===== src/rtl/mips_mc_ctrl.sv =====
// mips_mc_ctrl
// Multicycle main control for the MIPS core. A Moore FSM steps the shared
// datapath through fetch / decode / execute / memory / writeback, driving all
// datapath enables and mux selects plus the 2-bit alu_op class.
//
// Ports:
//   clk, rst_n        clock, synchronous active-low reset
//   opcode[5:0]       IR[31:26], meaningful from DECODE onward
//   mem_ready         memory completes an access in the cycle it is high
//   pc_write, pc_write_cond, iord, mem_read, mem_write, ir_write,
//   mem_to_reg, reg_dst, reg_write, alu_src_a, alu_src_b[1:0],
//   pc_source[1:0], alu_op[1:0]   datapath controls
//   illegal_op        one-cycle pulse in DECODE for an unsupported opcode
//   state[3:0]        current state encoding (debug)
//
// Handshake: a memory request (mem_read / mem_write with iord) is held stable
// in FETCH, MEMRD and MEMWR until mem_ready is seen high; the access completes
// in that cycle and the FSM advances on the following edge. mem_ready is
// ignored in every other state.
module mips_mc_ctrl (
  input  logic       clk,
  input  logic       rst_n,
  input  logic [5:0] opcode,
  input  logic       mem_ready,
  output logic       pc_write,
  output logic       pc_write_cond,
  output logic       iord,
  output logic       mem_read,
  output logic       mem_write,
  output logic       ir_write,
  output logic       mem_to_reg,
  output logic       reg_dst,
  output logic       reg_write,
  output logic       alu_src_a,
  output logic [1:0] alu_src_b,
  output logic [1:0] pc_source,
  output logic [1:0] alu_op,
  output logic       illegal_op,
  output logic [3:0] state
);

  localparam logic [5:0] OP_RTYPE = 6'b000000;
  localparam logic [5:0] OP_LW    = 6'b100011;
  localparam logic [5:0] OP_SW    = 6'b101011;
  localparam logic [5:0] OP_BEQ   = 6'b000100;
  localparam logic [5:0] OP_J     = 6'b000010;

  typedef enum logic [3:0] {
    S_FETCH  = 4'd0,
    S_DECODE = 4'd1,
    S_MEMADR = 4'd2,
    S_MEMRD  = 4'd3,
    S_MEMWB  = 4'd4,
    S_MEMWR  = 4'd5,
    S_EXEC   = 4'd6,
    S_ALUWB  = 4'd7,
    S_BRANCH = 4'd8,
    S_JUMP   = 4'd9
  } state_e;

  state_e state_q, state_d;

  always_ff @(posedge clk) begin
    if (!rst_n) state_q <= S_FETCH;
    else        state_q <= state_d;
  end

  // Every output, including the debug state, is held at 0 while rst_n is low
  // so that no request or write enable escapes during reset (FETCH would
  // otherwise raise mem_read).
  always_comb begin
    state_d       = state_q;
    pc_write      = 1'b0;
    pc_write_cond = 1'b0;
    iord          = 1'b0;
    mem_read      = 1'b0;
    mem_write     = 1'b0;
    ir_write      = 1'b0;
    mem_to_reg    = 1'b0;
    reg_dst       = 1'b0;
    reg_write     = 1'b0;
    alu_src_a     = 1'b0;
    alu_src_b     = 2'b00;
    pc_source     = 2'b00;
    alu_op        = 2'b00;
    illegal_op    = 1'b0;
    state         = 4'd0;

    if (rst_n) begin
      state = state_q;
      case (state_q)
        S_FETCH: begin
          mem_read  = 1'b1;
          alu_src_b = 2'b01;
          // IR and PC+4 are captured only in the cycle the read completes.
          ir_write  = mem_ready;
          pc_write  = mem_ready;
          if (mem_ready) state_d = S_DECODE;
        end
        S_DECODE: begin
          alu_src_b = 2'b11;
          case (opcode)
            OP_LW, OP_SW: state_d = S_MEMADR;
            OP_RTYPE:     state_d = S_EXEC;
            OP_BEQ:       state_d = S_BRANCH;
            OP_J:         state_d = S_JUMP;
            default: begin
              state_d    = S_FETCH;
              illegal_op = 1'b1;
            end
          endcase
        end
        S_MEMADR: begin
          alu_src_a = 1'b1;
          alu_src_b = 2'b10;
          // Only lw/sw reach here; IR still holds the opcode.
          state_d   = (opcode == OP_LW) ? S_MEMRD : S_MEMWR;
        end
        S_MEMRD: begin
          mem_read = 1'b1;
          iord     = 1'b1;
          if (mem_ready) state_d = S_MEMWB;
        end
        S_MEMWB: begin
          reg_write  = 1'b1;
          mem_to_reg = 1'b1;
          state_d    = S_FETCH;
        end
        S_MEMWR: begin
          mem_write = 1'b1;
          iord      = 1'b1;
          if (mem_ready) state_d = S_FETCH;
        end
        S_EXEC: begin
          alu_src_a = 1'b1;
          alu_op    = 2'b10;
          state_d   = S_ALUWB;
        end
        S_ALUWB: begin
          reg_write = 1'b1;
          reg_dst   = 1'b1;
          state_d   = S_FETCH;
        end
        S_BRANCH: begin
          alu_src_a     = 1'b1;
          alu_op        = 2'b01;
          pc_write_cond = 1'b1;
          pc_source     = 2'b01;
          state_d       = S_FETCH;
        end
        S_JUMP: begin
          pc_write  = 1'b1;
          pc_source = 2'b10;
          state_d   = S_FETCH;
        end
        default: begin
          // Unreachable encodings recover to FETCH with all outputs low.
          state_d = S_FETCH;
        end
      endcase
    end
  end

endmodule


===== config.mk =====
export PLATFORM = ihp-sg13g2
export DESIGN_NAME = mips_mc_ctrl
export DESIGN_NICKNAME = d
export VERILOG_FILES = /design/src/rtl/mips_mc_ctrl.sv
export SDC_FILE = /design/constraint.sdc
export NUM_CORES = 1
export LEC_CHECK = 0
export ABC_CLOCK_PERIOD_IN_PS = 2600
export BUFFER_PORTS_ARGS = -buffer_cell sg13g2_buf_2
export CORE_AREA = 24 24 87 90
export CTS_BUF_LIST = sg13g2_buf_16
export DETAILED_ROUTE_END_ITERATION = 10
export DIE_AREA = 0 0 111 114
export HOLD_SLACK_MARGIN = 0.05
export PLACE_DENSITY = 0.53
export SLEW_MARGIN = 20
export SYNTH_ARGS = -nofsm -noshare
export SYNTH_HDL_FRONTEND = slang
export SYNTH_SLANG_ARGS = --single-unit

===== constraint.sdc =====
create_clock -name clk -period 2.6 [get_ports clk]
set_clock_uncertainty 0.1 [all_clocks]
set_input_delay 0.13 -clock clk [delete_from_list [all_inputs] [get_ports clk]]
set_output_delay 0.13 -clock clk [all_outputs]
set_load 0.02 [all_outputs]

===== ihp-sg13g2_excerpts/config.mk =====
# Some lines of ihp-sg13g2/config.mk
# A value set with ?= is a default, which the design's own settings replace.
export DONT_USE_CELLS += \
sg13g2_lgcp_1 \
sg13g2_sighold \
sg13g2_slgcp_1 \
sg13g2_dfrbp_2
export CORE_MARGIN ?= 17.5
export PLACE_DENSITY ?= 0.65
export MIN_ROUTING_LAYER    ?= Metal2
export MAX_ROUTING_LAYER    ?= Metal5

===== ihp-sg13g2_excerpts/tech.lef =====
# Some lines of ihp-sg13g2/lef/sg13g2_tech.lef
LAYER Metal2
  TYPE ROUTING ;
  DIRECTION VERTICAL ;
  PITCH 0.48 ;
  WIDTH 0.20 ;
END Metal2
LAYER Metal3
  TYPE ROUTING ;
  DIRECTION HORIZONTAL ;
  PITCH 0.42 ;
  WIDTH 0.20 ;
END Metal3
LAYER Metal4
  TYPE ROUTING ;
  DIRECTION VERTICAL ;
  PITCH 0.48 ;
  WIDTH 0.20 ;
END Metal4
LAYER Metal5
  TYPE ROUTING ;
  DIRECTION HORIZONTAL ;
  PITCH 0.42 ;
  WIDTH 0.20 ;
END Metal5
# Some lines of ihp-sg13g2/lef/sg13g2_stdcell.lef
SITE CoreSite
  CLASS CORE ;
  SIZE 0.48 BY 3.78 ;
END CoreSite

===== ihp-sg13g2_excerpts/setRC.tcl =====
# Some lines of ihp-sg13g2/setRC.tcl
# Resistance in kohm and capacitance in pF, per um of wire. Final timing uses extracted values instead.
set_layer_rc -layer Metal2 -resistance 2.53519E-03 -capacitance 1.69121E-04
set_layer_rc -layer Metal3 -resistance 1.54329E-03 -capacitance 1.82832E-04
set_layer_rc -layer Metal4 -resistance 6.31424E-04 -capacitance 1.66454E-04
set_layer_rc -layer Metal5 -resistance 6.84051E-04 -capacitance 8.57431E-05
set_wire_rc -signal -resistance 2.07259E-03 -capacitance 1.73072E-04
set_wire_rc -clock -resistance 2.48603E-03 -capacitance 1.44812E-04

===== ihp-sg13g2_excerpts/cells.lib =====
/* Excerpt of the cell library that the flow read, with its values unchanged. It holds, for a
   selection of cell families, the type with the most instances after synthesis of the first run. It
   also covers part of the worst setup path after synthesis of the first run. Delay tables are given
   for some arcs of that path. Everything else is left out. */
/* ihp-sg13g2/lib/sg13g2_stdcell_typ_1p20V_25C.lib */
library (sg13g2_stdcell_typ_1p20V_25C) {
  delay_model : table_lookup;
  capacitive_load_unit (1,pf);
  leakage_power_unit : "1pW";
  time_unit : "1ns";
  voltage_unit : "1V";
  nom_temperature : 25;
  nom_voltage : 1.2;
  operating_conditions (sg13g2_stdcell_typ_1p20V_25C) {
    process : 1;
    temperature : 25;
    voltage : 1.2;
  }
  lu_table_template (TIMING_DELAY_7x7ds1) {
    variable_1 : input_net_transition;
    variable_2 : total_output_net_capacitance;
  }
  cell (sg13g2_a221oi_1) {
    area : 14.5152;
    cell_leakage_power : 157.856;
    pin (Y) {
      direction : "output";
      function : "!((A1*A2)+(B1*B2)+C1)";
    }
    pin (A1) {
      direction : "input";
      capacitance : 0.00296655;
    }
    pin (A2) {
      direction : "input";
      capacitance : 0.00300247;
    }
    pin (B1) {
      direction : "input";
      capacitance : 0.00292453;
    }
    pin (B2) {
      direction : "input";
      capacitance : 0.00302059;
    }
    pin (C1) {
      direction : "input";
      capacitance : 0.0028559;
    }
  }
  cell (sg13g2_and3_1) {
    area : 12.7008;
    cell_leakage_power : 146.662;
    pin (X) {
      direction : "output";
      function : "(A*B*C)";
    }
    pin (A) {
      direction : "input";
      capacitance : 0.00253572;
    }
    pin (B) {
      direction : "input";
      capacitance : 0.00251441;
    }
    pin (C) {
      direction : "input";
      capacitance : 0.00252248;
    }
  }
  cell (sg13g2_buf_1) {
    area : 7.2576;
    pin (X) {
      direction : "output";
      function : "A";
      timing () {
        related_pin : "A";
        timing_sense : positive_unate;
        timing_type : combinational;
        cell_rise (TIMING_DELAY_7x7ds1) {
          index_1 ("0.0186, 0.0966, 0.174, 0.3294, 0.6408, 1.263, 2.5074");
          index_2 ("0.001, 0.0234, 0.039, 0.0648, 0.108, 0.18, 0.3");
          values ( \
            "0.0497009, 0.115315, 0.158891, 0.230819, 0.350969, 0.551218, 0.884669", \
            "0.0829743, 0.149228, 0.192875, 0.26469, 0.385024, 0.585176, 0.91895", \
            "0.103788, 0.170779, 0.214343, 0.286279, 0.406452, 0.606907, 0.940268", \
            "0.132908, 0.202704, 0.246186, 0.317797, 0.437829, 0.63809, 0.971759", \
            "0.172056, 0.249008, 0.292117, 0.363637, 0.483223, 0.683356, 1.01661", \
            "0.224761, 0.315172, 0.358203, 0.429152, 0.5489, 0.747993, 1.08054", \
            "0.295565, 0.406667, 0.45348, 0.525325, 0.64542, 0.845755, 1.1786" \
          );
        }
      }
    }
    pin (A) {
      direction : "input";
      capacitance : 0.00226339;
    }
  }
  cell (sg13g2_dfrbpq_1) {
    area : 48.9888;
    cell_leakage_power : 510.516;
    pin (Q) {
      direction : "output";
      function : "IQ";
      timing () {
        related_pin : "CLK";
        timing_sense : non_unate;
        timing_type : rising_edge;
        cell_fall (TIMING_DELAY_7x7ds1) {
          index_1 ("0.0186, 0.0966, 0.174, 0.3294, 0.6408, 1.263, 2.5074");
          index_2 ("0.001, 0.0234, 0.039, 0.0648, 0.108, 0.18, 0.3");
          values ( \
            "0.154285, 0.209118, 0.243731, 0.300859, 0.396453, 0.555453, 0.820278", \
            "0.191894, 0.246853, 0.281603, 0.338701, 0.434144, 0.593605, 0.857955", \
            "0.217177, 0.272107, 0.306819, 0.363899, 0.459339, 0.618299, 0.883161", \
            "0.253708, 0.308658, 0.343414, 0.400468, 0.495945, 0.654813, 0.919667", \
            "0.304544, 0.359502, 0.394272, 0.451322, 0.546755, 0.705678, 0.97054", \
            "0.373717, 0.428682, 0.463415, 0.520528, 0.615938, 0.774976, 1.03977", \
            "0.460282, 0.51517, 0.549932, 0.607023, 0.702482, 0.861511, 1.12629" \
          );
        }
      }
    }
    pin (CLK) {
      direction : "input";
      capacitance : 0.00276968;
    }
    pin (D) {
      direction : "input";
      capacitance : 0.00141962;
    }
    pin (RESET_B) {
      direction : "input";
      capacitance : 0.00508666;
    }
    ff (IQ,IQN) {
      clear : "RESET_B'";
      clocked_on : "CLK";
      next_state : "D";
    }
  }
  cell (sg13g2_inv_1) {
    area : 5.4432;
    cell_leakage_power : 63.0032;
    pin (Y) {
      direction : "output";
      function : "!(A)";
    }
    pin (A) {
      direction : "input";
      capacitance : 0.00286745;
    }
  }
  cell (sg13g2_nor2_1) {
    area : 7.2576;
    cell_leakage_power : 82.9235;
    pin (Y) {
      direction : "output";
      function : "!(A+B)";
    }
    pin (A) {
      direction : "input";
      capacitance : 0.00304068;
    }
    pin (B) {
      direction : "input";
      capacitance : 0.00291906;
    }
  }
  cell (sg13g2_nor2_2) {
    area : 10.8864;
    pin (Y) {
      direction : "output";
      function : "!(A+B)";
      timing () {
        related_pin : "B";
        timing_sense : negative_unate;
        timing_type : combinational;
        cell_rise (TIMING_DELAY_7x7ds1) {
          index_1 ("0.0186, 0.0966, 0.174, 0.3294, 0.6408, 1.263, 2.5074");
          index_2 ("0.001, 0.0234, 0.039, 0.0648, 0.108, 0.18, 0.3");
          values ( \
            "0.0310609, 0.0993172, 0.144975, 0.219761, 0.344584, 0.552478, 0.899323", \
            "0.0515849, 0.133242, 0.179925, 0.255235, 0.380412, 0.588677, 0.935714", \
            "0.062146, 0.161613, 0.212425, 0.289809, 0.415365, 0.623506, 0.970105", \
            "0.0767924, 0.204997, 0.266687, 0.354271, 0.486423, 0.696637, 1.04305", \
            "0.0960221, 0.26652, 0.346924, 0.456857, 0.612191, 0.839146, 1.19266", \
            "0.121341, 0.34647, 0.454533, 0.599503, 0.797765, 1.07213, 1.46405", \
            "0.153764, 0.45101, 0.594452, 0.790402, 1.05603, 1.41106, 1.90204" \
          );
        }
      }
    }
    pin (A) {
      direction : "input";
      capacitance : 0.00580332;
    }
    pin (B) {
      direction : "input";
      capacitance : 0.00560432;
    }
  }
}

# Word-level counts from Yosys, hierarchy flattened
# Cells that the tools add are included.
[totals]
register_bits = 4
inputBits = 9
output_inout_bits = 21
[classes]
eq_ne = 16
n_mux = 36
n_reduce_logical = 9
[ops]
columns = ["operator", "n"]
rows = [
  ["$pmux 4 s6", 1],
  ["$mux 1", 22],
  ["$eq 4x3->1 const B", 4],
  ["$mux 4", 4],
  ["$pmux 4 s4", 1],
  ["$eq 6x6->1 const B", 2],
  ["$eq 4x2->1 const B", 2],
  ["$eq 4x4->1 const B", 2],
  ["$pmux 2 s2", 2],
  ["$reduce_or 2->1", 4],
  ["$eq 6x2->1 const B", 1],
  ["$eq 6x3->1 const B", 1],
  ["$logic_not 6->1", 1],
  ["$mux 2", 3],
  ["$ne 2x2->1 const B", 3],
  ["$pmux 2 s3", 1],
  ["$reduce_or 5->1", 1],
  ["$eq 4x1->1 const B", 1],
  ["$logic_not 4->1", 1],
  ["$mux 3", 1],
  ["$reduce_and 3->1", 1],
  ["$reduce_or 3->1", 1],
  ["$pmux 1 s2", 1],
]

# Longest topological paths before layout
# Gate-level depths: netlist of the first run.
[depth]
ltp_word = 5
ltp_mapped = 5
ltp_nobuf = 4

# Worst setup path before layout of the first run
# OpenSTA, ideal clock, no wires.
[synth_path]
path_type = "reg2out"
startpoint = "reg state_q[2]"
endpoint = "out alu_op[0]"
t_arrival_ps = 841
required_time_ps = 2370
slack_ps = 1529
stages_incl_launch_ff = 6
n_path_buf = 2
path_cell_list = "dfrbpq_1 -> buf_16 -> nor2_2 -> nand3_1 -> nor2_1 -> buf_1"
[synth_between]
elab_chain_cells = 3
word_cells_on_any_way = 4
classes_between = "eq/ne: 2; mux: 2"
[synth_rtl]
columns = ["element", "line_no", "source"]
rows = [
  ["start, declared", "61", "state_e state_q, state_d;"],
  ["start signal, assigned", "65", "else state_q <= state_d;"],
  ["$eq 4x4->1 / $eq 4x3->1 (equally long branches)", "91", "case (state_q)"],
  ["$pmux 2 s2 (*)", "91", ""],
  ["$mux 2 (*)", "89", "if (rst_n) begin"],
  ["end, declared", "37", "output logic [1:0] alu_op,"],
]
# Every way passes the cells marked *; elsewhere a longest branch is shown, timed or not.

# Final worst setup path of the first run
[layout_path]
startpoint = "reg state_q[1]"
endpoint = "out pc_write"
[layout_between]
elab_chain_cells = 3
word_cells_on_any_way = 4
classes_between = "eq/ne: 1; mux: 2; reduce/logical: 1"
[layout_rtl]
columns = ["element", "line_no", "source"]
rows = [
  ["$eq 4x4->1 / $logic_not 4->1 (equally long branches)", "91", ""],
  ["$pmux 1 s2 (*)", "91", ""],
  ["$mux 1 (*)", "89", ""],
  ["end, declared", "25", "output logic pc_write,"],
]
# Marked as above.

# The excerpt's cells in the synthesized netlist of the first run
[synth_cell_usage]
columns = ["lib_cell", "n", "total_area_um2"]
rows = [
  ["nor2_1", 11, 79.8],
  ["inv_1", 7, 38.1],
  ["dfrbpq_1", 4, 196.0],
  ["a221oi_1", 4, 58.1],
  ["and3_1", 4, 50.8],
  ["buf_1", 3, 21.8],
  ["nor2_2", 1, 10.9],
  ["types not in the excerpt (22)", 44, 537.0],
  ["total", 78, 992.4],
]

# Worst setup path after synthesis of the first run, arc by arc
# OpenSTA, ideal clock, no wires.
[synth_path_start]
path_type = "reg2out"
launch_clock_arrival_ns = 0.0000
[synth_path_arcs]
columns = ["lib_cell", "pins", "edge_in_out", "input_slew_ns", "load_pF", "arc_delay_ns", "out_arrival_ns"]
rows = [
  ["dfrbpq_1", "CLK -> Q", "rise -> fall", 0.0000, 0.0168, 0.1839, 0.1839],
  ["buf_16", "A -> X", "fall -> fall", 0.0597, 0.0338, 0.0885, 0.2724],
  ["nor2_2", "B -> Y", "fall -> rise", 0.0237, 0.0172, 0.0824, 0.3548],
  ["nand3_1", "C -> Y", "rise -> fall", 0.0915, 0.0057, 0.1106, 0.4654],
  ["nor2_1", "B -> Y", "fall -> rise", 0.0872, 0.0246, 0.2058, 0.6712],
  ["buf_1", "A -> X", "rise -> rise", 0.2186, 0.0200, 0.1697, 0.8408],
]
[synth_path_end]
t_arrival_ns = 0.8408
required_time_ns = 2.3700
slack_ns = 1.5292

==> metrics.md, run 1 <==
| Metric | Value |
|---|---|
| # Post-CTS Setup Buffers | 0 |
| P per Cell Area | 402 nW/um^2 |
| Yosys top cell area share | 0.197 |
| Die area | 12700 um^2 |
| Fin crit period | 1.28 ns |
| Worst r2r path cells | 5 |
| Max FFs per register | 4 |
| Total design power | 531 uW |
| FP Rows | 16 |
| Buffers added on ports | 29 |
| Slowest cell on crit path | dfrbpq_1 |
| TritonRoute pass-1 iters | 4 |
| Final instance area | 1320 um^2 |
| Rel. slew slack | 0.919 |
| Final hold vios | 0 |
| RSZ-0062 raised after global routing | false |
| Gp weighted congestion | between 0.5 and 0.6 |
| Die height | 114 um |
| Wire length on Metal2 | 1.56 mm |
| HP Class | input port to flip-flop |
| Cts hold-fix bufs | 0 |
| DR top layer | Metal4 |
| Worst-case clock buffer depth | 2 |
| Clock edge transition at the registers on the reported setup and hold paths | 0.02 ns |
| Hold depth | 4 |
| Final setup vio count | 0 |
| Top post-synthesis cells by area | dfrbpq_1 20%, buf_16 9.1%, nor2_1 8.0% |
| Setup CP Type | flip-flop to output pin |
| Final worst path period share | 0.491 |
| Gr ovfl total | 0 |
| CP startpoint kind | flip-flop |
| Inserted Clock Buffers | 3 |
| Seq/Total Area, Yosys | 0.197 |
| Slew Limit Fails | 0 |
| Core Util, Final | 0.347 |
| Number of nets in the layout | between 100 and 150 |
| Largest registers | state_q x4 |
| #FFs+latches synth | 4 |
| Leak | 0.162 uW |
| Pin count of the biggest net entering global routing | 9 |
| Critical path depth in cells | 6 |
| Syn_area_per_cell | ~13 um^2 |
| Vias per cell | 5.50 |
| CTS tree | built |
| Worst-Margin Slew | 0.202 ns |
| Initial Util | 0.261 |
| Initial antenna violation count | 0 |
| Max-fanout violation count | 0 |
| Overall Global Routing Usage | 0.0295 |
| Root Buffer | buf_16 |
| Yosys warns | 1 |
| Max_cap viols | 0 |
| Critical Path AT | ~1.1 ns |
| Crit-path max cell delay | 0.22 ns |
| CP bufs+invs | 2 |
| CTS sink cnt | 4 |
| VDD IR max | 553 uV |
| Critical path peak fanout | 6 |
| Vias in the first global route | between 600 and 700 |
| DR WL Metal3 | 1.07 mm |
| Area grow syn2layout | 33.1% |
| Die W | 111 um |
| Post-detail-place hpwl | 2.30 mm |
| N_taps | 0 |
| H-Tree Level Count | 1 |
| Drt total wl | 2.63 mm |
| Fmax | 0.783 GHz |
| Core footprint | 3800 um^2 |
| WL/cell | 23.7 um |
| Synthesized cell area | around 990 um^2 |
| Fill cells | 268 |
| Share of cells above drive strength 1 | 0.315 |
| DRC Markers | 0 |
| DRT antenna net count | 0 |
| CP Data Required Time | around 2.4 ns |
| Total negative slack | 0 ns |
| Placed instance area | ~1200 um^2 |
| Metal4 routed WL | 1 um |
| First-pass GRT wire length | 4.15 mm |
| Routed via count | 610 |
| Worst path top cell family by delay | simple AND/OR/NAND/NOR gates |
| Clock Latency Late Sink | 0.11 ns |
| Cell variety after synth | 29 |
| Ant. Diodes | 0 |
| Area leader, netlist | dfrbpq_1 |
| DRT iter0 DRCs | 39 |
| I/O pin cnt | 30 |
| CP cell instances | buf_1 -> nor2_2 -> nand3_1 -> nor2_1 -> or2_1 -> buf_2 |
| Status | finished, final reports clean |
| Top reg by flops | state_q |
| CTS resizes | 0 |
| Nature of the critical path endpoint | output pin |
| Post-Syn Instances | a little under 80 |
layout by cell type, fill, tap and decap left out:
master / Yosys / routed
and3_1: 4 / 4
tiehi: 1 / 4
buf_2: 1 / 29
xor2_1: 3 / 3
nand2b_1: 2 / 2
nand4_1: 1 / 1
a21o_1: 2 / 2
dfrbpq_1: 4 / 4
nand3b_1: 1 / 1
mux2_2: 1 / 1
a221oi_1: 4 / 4
and2_1: 2 / 2
nor2b_1: 1 / 1
a22oi_1: 1 / 1
buf_16: 2 / 3
o21ai_1: 1 / 1
inv_1: 7 / 7
and4_1: 2 / 2
nor2_2: 1 / 1
buf_1: 3 / 4
nor3_2: 1 / 1
a21oi_1: 2 / 2
mux2_1: 1 / 1
nor4_1: 3 / 3
nor2_1: 11 / 11
or2_1: 2 / 2
nand3_1: 3 / 3
nor3_1: 7 / 7
nand2_1: 4 / 4
layer usage:
layer / GRT usage / vias up
Metal3: 0.0423 / 2
Metal4: 0 / 0
Metal5: 0 / -
Metal1: - / 339
Metal2: 0.0810 / 269
power breakdown:
group          internal, uW  switching, uW  total (uW)
clock                   167           31.3         199
sequential              106           14.7         121
combinational          88.3            123         212
cell usage after synthesis, drive strengths merged:
master	n
a21o	2
a21oi	2
a221oi	4
a22oi	1
and2	2
and3	4
and4	2
buf	6
dfrbpq	4
inv	7
mux2	2
nand2	4
nand2b	2
nand3	3
nand3b	1
nand4	1
nor2	12
nor2b	1
nor3	8
nor4	3
o21ai	1
or2	2
tiehi	1
xor2	3
through the flow:
step	hold WS [ns]	worst slack (ns)	std cells
final	0.142	1.32	111
after global routing	0.176	1.23	111
after CTS	0.141	1.33	111
after detailed placement	0.262	1.41	108
after global placement	0.255	1.36	108
after floorplan	0.127	1.53	81
worst min-delay path: cells and delay by family:
family	cells	cell delay (ns)
buffers and inverters	1	0.07
AND/OR/NAND/NOR	3	0.12
final cells by class:
| type | instances | area (um^2) | area share |
|---|---|---|---|
| Clock buffer | 3 | 136 | 0.103 |
| Inverter | 7 | 38.1 | 0.0288 |
| Multi-Input combinational cell | 60 | 630 | 0.477 |
| Sequential cell | 4 | 196 | 0.148 |
| Tie cell | 4 | 29.0 | 0.0220 |
| Timing Repair Buffer | 33 | 292 | 0.221 |
path summary, 6_finish.rpt:
kind	start	endpoint	slack, ns
hold / removal	opcode[3]	state_q[3]	0.14
hold reg to reg	state_q[3]	state_q[2]	0.35
setup reg to reg	state_q[1]	state_q[2]	1.41
setup / recovery	state_q[1]	pc_write	1.32
logic make-up after synthesis:
family                    after synthesis  share of synthesized area
AOI/OAI and AO/OA                      10                      0.122
xor gates and xnor gates                3                     0.0439
buffers and inverters                  13                      0.161
DFF                                     4                      0.197
muxes                                   2                     0.0384
other                                   1                    0.00731
and+or+nand+nor                        45                      0.430
Note: power is estimated with default switching activity, not from simulation.
==> inputs of run 2 (changes only) <==
--- a/config.mk
+++ b/config.mk
@@ -5,14 +5,15 @@
 export SDC_FILE = /design/constraint.sdc
 export NUM_CORES = 1
 export LEC_CHECK = 0
-export ABC_CLOCK_PERIOD_IN_PS = 2600
+export ABC_AREA = 1
+export ABC_CLOCK_PERIOD_IN_PS = 1150
 export BUFFER_PORTS_ARGS = -buffer_cell sg13g2_buf_2
 export CORE_AREA = 24 24 87 90
 export CTS_BUF_LIST = sg13g2_buf_16
 export DETAILED_ROUTE_END_ITERATION = 10
 export DIE_AREA = 0 0 111 114
 export HOLD_SLACK_MARGIN = 0.05
-export PLACE_DENSITY = 0.53
+export PLACE_DENSITY = 0.55
 export SLEW_MARGIN = 20
 export SYNTH_ARGS = -nofsm -noshare
 export SYNTH_HDL_FRONTEND = slang
==> constraint.sdc (replaced) <==
create_clock -name clk -period 1.15 [get_ports clk]
set_clock_uncertainty 0.1 [all_clocks]
set_input_delay 0.0575 -clock clk [delete_from_list [all_inputs] [get_ports clk]]
set_output_delay 0.0575 -clock clk [all_outputs]
set_load 0.02 [all_outputs]
==> run 2 against run 1 <==
Effect of this change:
- setup slack got worse by 1.2 ns
- largest cell class unchanged
- synthesized cell count increased by 26%
- global-route usage about the same
- cell count increased by 20%
- worst hold slack improved by 0.0047 ns
==> metrics.md, run 2 <==
| Metric | Value |
|---|---|
| Status | finished, final reports clean |
| Core footprint | 3800 um^2 |
| Psw | between 500 and 600 uW |
| Multi-input gate area | 648 um^2 |
| Buffers added on ports | 29 |
| Final hold vios | 0 |
| Compound-Gate Fraction of Synth Area | 0.0585 |
| Number of nets in the layout | 144 |
| CP startpoint kind | flip-flop |
| H-Tree Level Count | 1 |
| DRT iter0 DRCs | 41 |
| Leading cell type in the layout, fill and taps excluded | buf_2 |
| FP Rows | 16 |
| TritonRoute pass-1 iters | 4 |
| Reg2reg setup slack | roughly 0.17 ns |
| Max FFs per register | 4 |
| Gp weighted congestion | 0.565 |
| Fin crit period | 1.06 ns |
| Vias per cell | 4.89 |
| Post-synthesis xor/xnor area fraction | 0.0146 |
| DRC Markers | 0 |
| Largest registers | state_q x4 |
| Sequential Area | 196 um^2 |
| CP Data Required Time | around 1 ns |
| Worst-case clock buffer depth | 2 |
| Synthesized cell area | 992 um^2 |
| Area grow syn2layout | 41.1% |
| WL/cell | 19.8 um |
| Routed via count | 650 |
| Yosys warns | 1 |
| Die W | 111 um |
| CTS sink cnt | 4 |
| Root Buffer | buf_16 |
| Worst-Margin Slew | 0.242 ns |
| Inserted Clock Buffers | 3 |
| Sw Ratio | 0.368 |
| Reg power frac | 0.211 |
| Largest family of logic cells by synthesized area | simple AND/OR/NAND/NOR gates |
| Ant. Diodes | 0 |
| Overall Global Routing Usage | 0.0297 |
| Top post-synthesis cells by area | dfrbpq_1 20%, nand2_1 14%, nor2_1 12% |
| Post-Syn Instances | 98 |
| Post-detail-place hpwl | 2.37 mm |
| Initial antenna violation count | 0 |
| Final worst path period share | 0.925 |
| Die height | between 100 and 150 um |
| Setup CP Type | flip-flop to output pin |
| Clock Latency Late Sink | 0.11 ns |
| Clock edge transition at the registers on the reported setup and hold paths | 0.02 ns |
| P per Cell Area | slightly below 1000 nW/um^2 |
| Main synth FF type | dfrbpq_1 |
| Internal power | between 800 and 900 uW |
| Yosys top cell area share | 0.197 |
| Critical path peak fanout | 4 |
| I/O pin cnt | 30 |
| Top reg by flops | state_q |
| Fin cells | 133 |
| Max_cap viols | 0 |
| Vias in the first global route | around 680 |
| Simple-gate share of the synthesized area | 0.576 |
| Pin count of the biggest net entering global routing | 8 |
| Rel. slew slack | 0.903 |
| Worst r2r path cells | 8 |
| Slew Limit Fails | 0 |
| Final setup vio count | 0 |
| Total negative slack | 0 ns |
| RSZ-0062 raised after global routing | false |
| Initial Util | 0.261 |
| Leading cell type by number of instances after synthesis | nand2_1 |
| Comb pwr share | 0.460 |
| Commonest cells in the netlist | 19 x nand2_1, 17 x nor2_1, 15 x inv_1 |
| Area leader, netlist | dfrbpq_1 |
| Total design power | 1360 uW |
| Die area | 12700 um^2 |
| DRT antenna net count | 0 |
| Seq/Total Area, Yosys | 0.197 |
| Syn_area_per_cell | 10.1 um^2 |
| Drt total wl | 2.63 mm |
| VDD IR max | 4100 uV |
| Fmax | 0.940 GHz |
| Leak | ~0.16 uW |
| HP Class | input port to flip-flop |
| DP Cell Count | 128 |
| Critical Path AT | 0.91 ns |
| Gr ovfl total | 0 |
| Fill cells | 267 |
| CTS tree | built |
| Share of cells above drive strength 1 | 0.398 |
| Nature of the critical path endpoint | output pin |
| Mux cell area share after synthesis | 0 |
| Cell variety after synth | 22 |
| N_taps | 0 |
| Most frequent cells in the layout | 29 x buf_2, 19 x nand2_1, 17 x nor2_1 |
| First-pass GRT wire length | 4.17 mm |
| Max-fanout violation count | 0 |
| Hold depth | 4 |
| #FFs+latches synth | 4 |
| Clk pwr share | 0.329 |
## run 2: cells by family after synthesis
logic type	count (synthesis)
compound gates	6
xor+xnor	1
buf+inv	21
flops	4
other cells	1
simple gates	65
## run 2: layer usage
metal,GRT usage,vias to the layer above,wire length (um)
Metal4,0,0,12
Metal2,0.0717,286,1280
Metal3,0.0500,2,1340
Metal1,-,362,-
Metal5,0,-,0
## run 2: through the flow
step	util	worst slack, ns	instance area [um^2]	hold WS, ns
2_1_floorplan	-	0.185	1010	0.118
3_3_place_gp	0.328	0.170	1250	0.261
3_5_place_dp	0.328	0.173	1250	0.267
4_1_cts	0.364	0.0695	1380	0.148
5_1_grt	0.368	0.00534	1400	0.171
6_report	0.368	0.0862	1400	0.147
## run 2: timing repair
action                     CTS  global route
setup endpoints to repair    0             2
resized for setup            0             1
hold buffers                 0             0
setup buffers                0             2
hold endpoints to repair     0             0
## run 2: cell type report
type | instances | area share
Clock buffer | 3 | 0.0972
Timing Repair Buffer | 32 | 0.203
Sequential cell | 4 | 0.140
Multi-Input combinational cell | 72 | 0.462
Tie cell | 4 | 0.0207
Inverter | 18 | 0.0764
## run 2: worst paths after layout
kind / startpoint / end
min: opcode[2] / state_q[3]
min reg2reg: state_q[2] / state_q[2]
max: state_q[2] / iord
max reg2reg: state_q[2] / state_q[1]
## run 2: power by group through the flow
stage	registers (uW)	logic, uW	clock network, uW
floorplan	280	440	0
global placement	287	612	0
detailed placement	289	609	0
CTS	288	611	452
global route	293	699	460
finish	287	627	448
## run 2: critical path, cell delays in order, from the launching register on
cell	delay, ns
dfrbpq_1	0.23
inv_2	0.07
nor2_2	0.07
nand2_1	0.12
nor2_1	0.10
a21o_1	0.09
buf_2	0.10
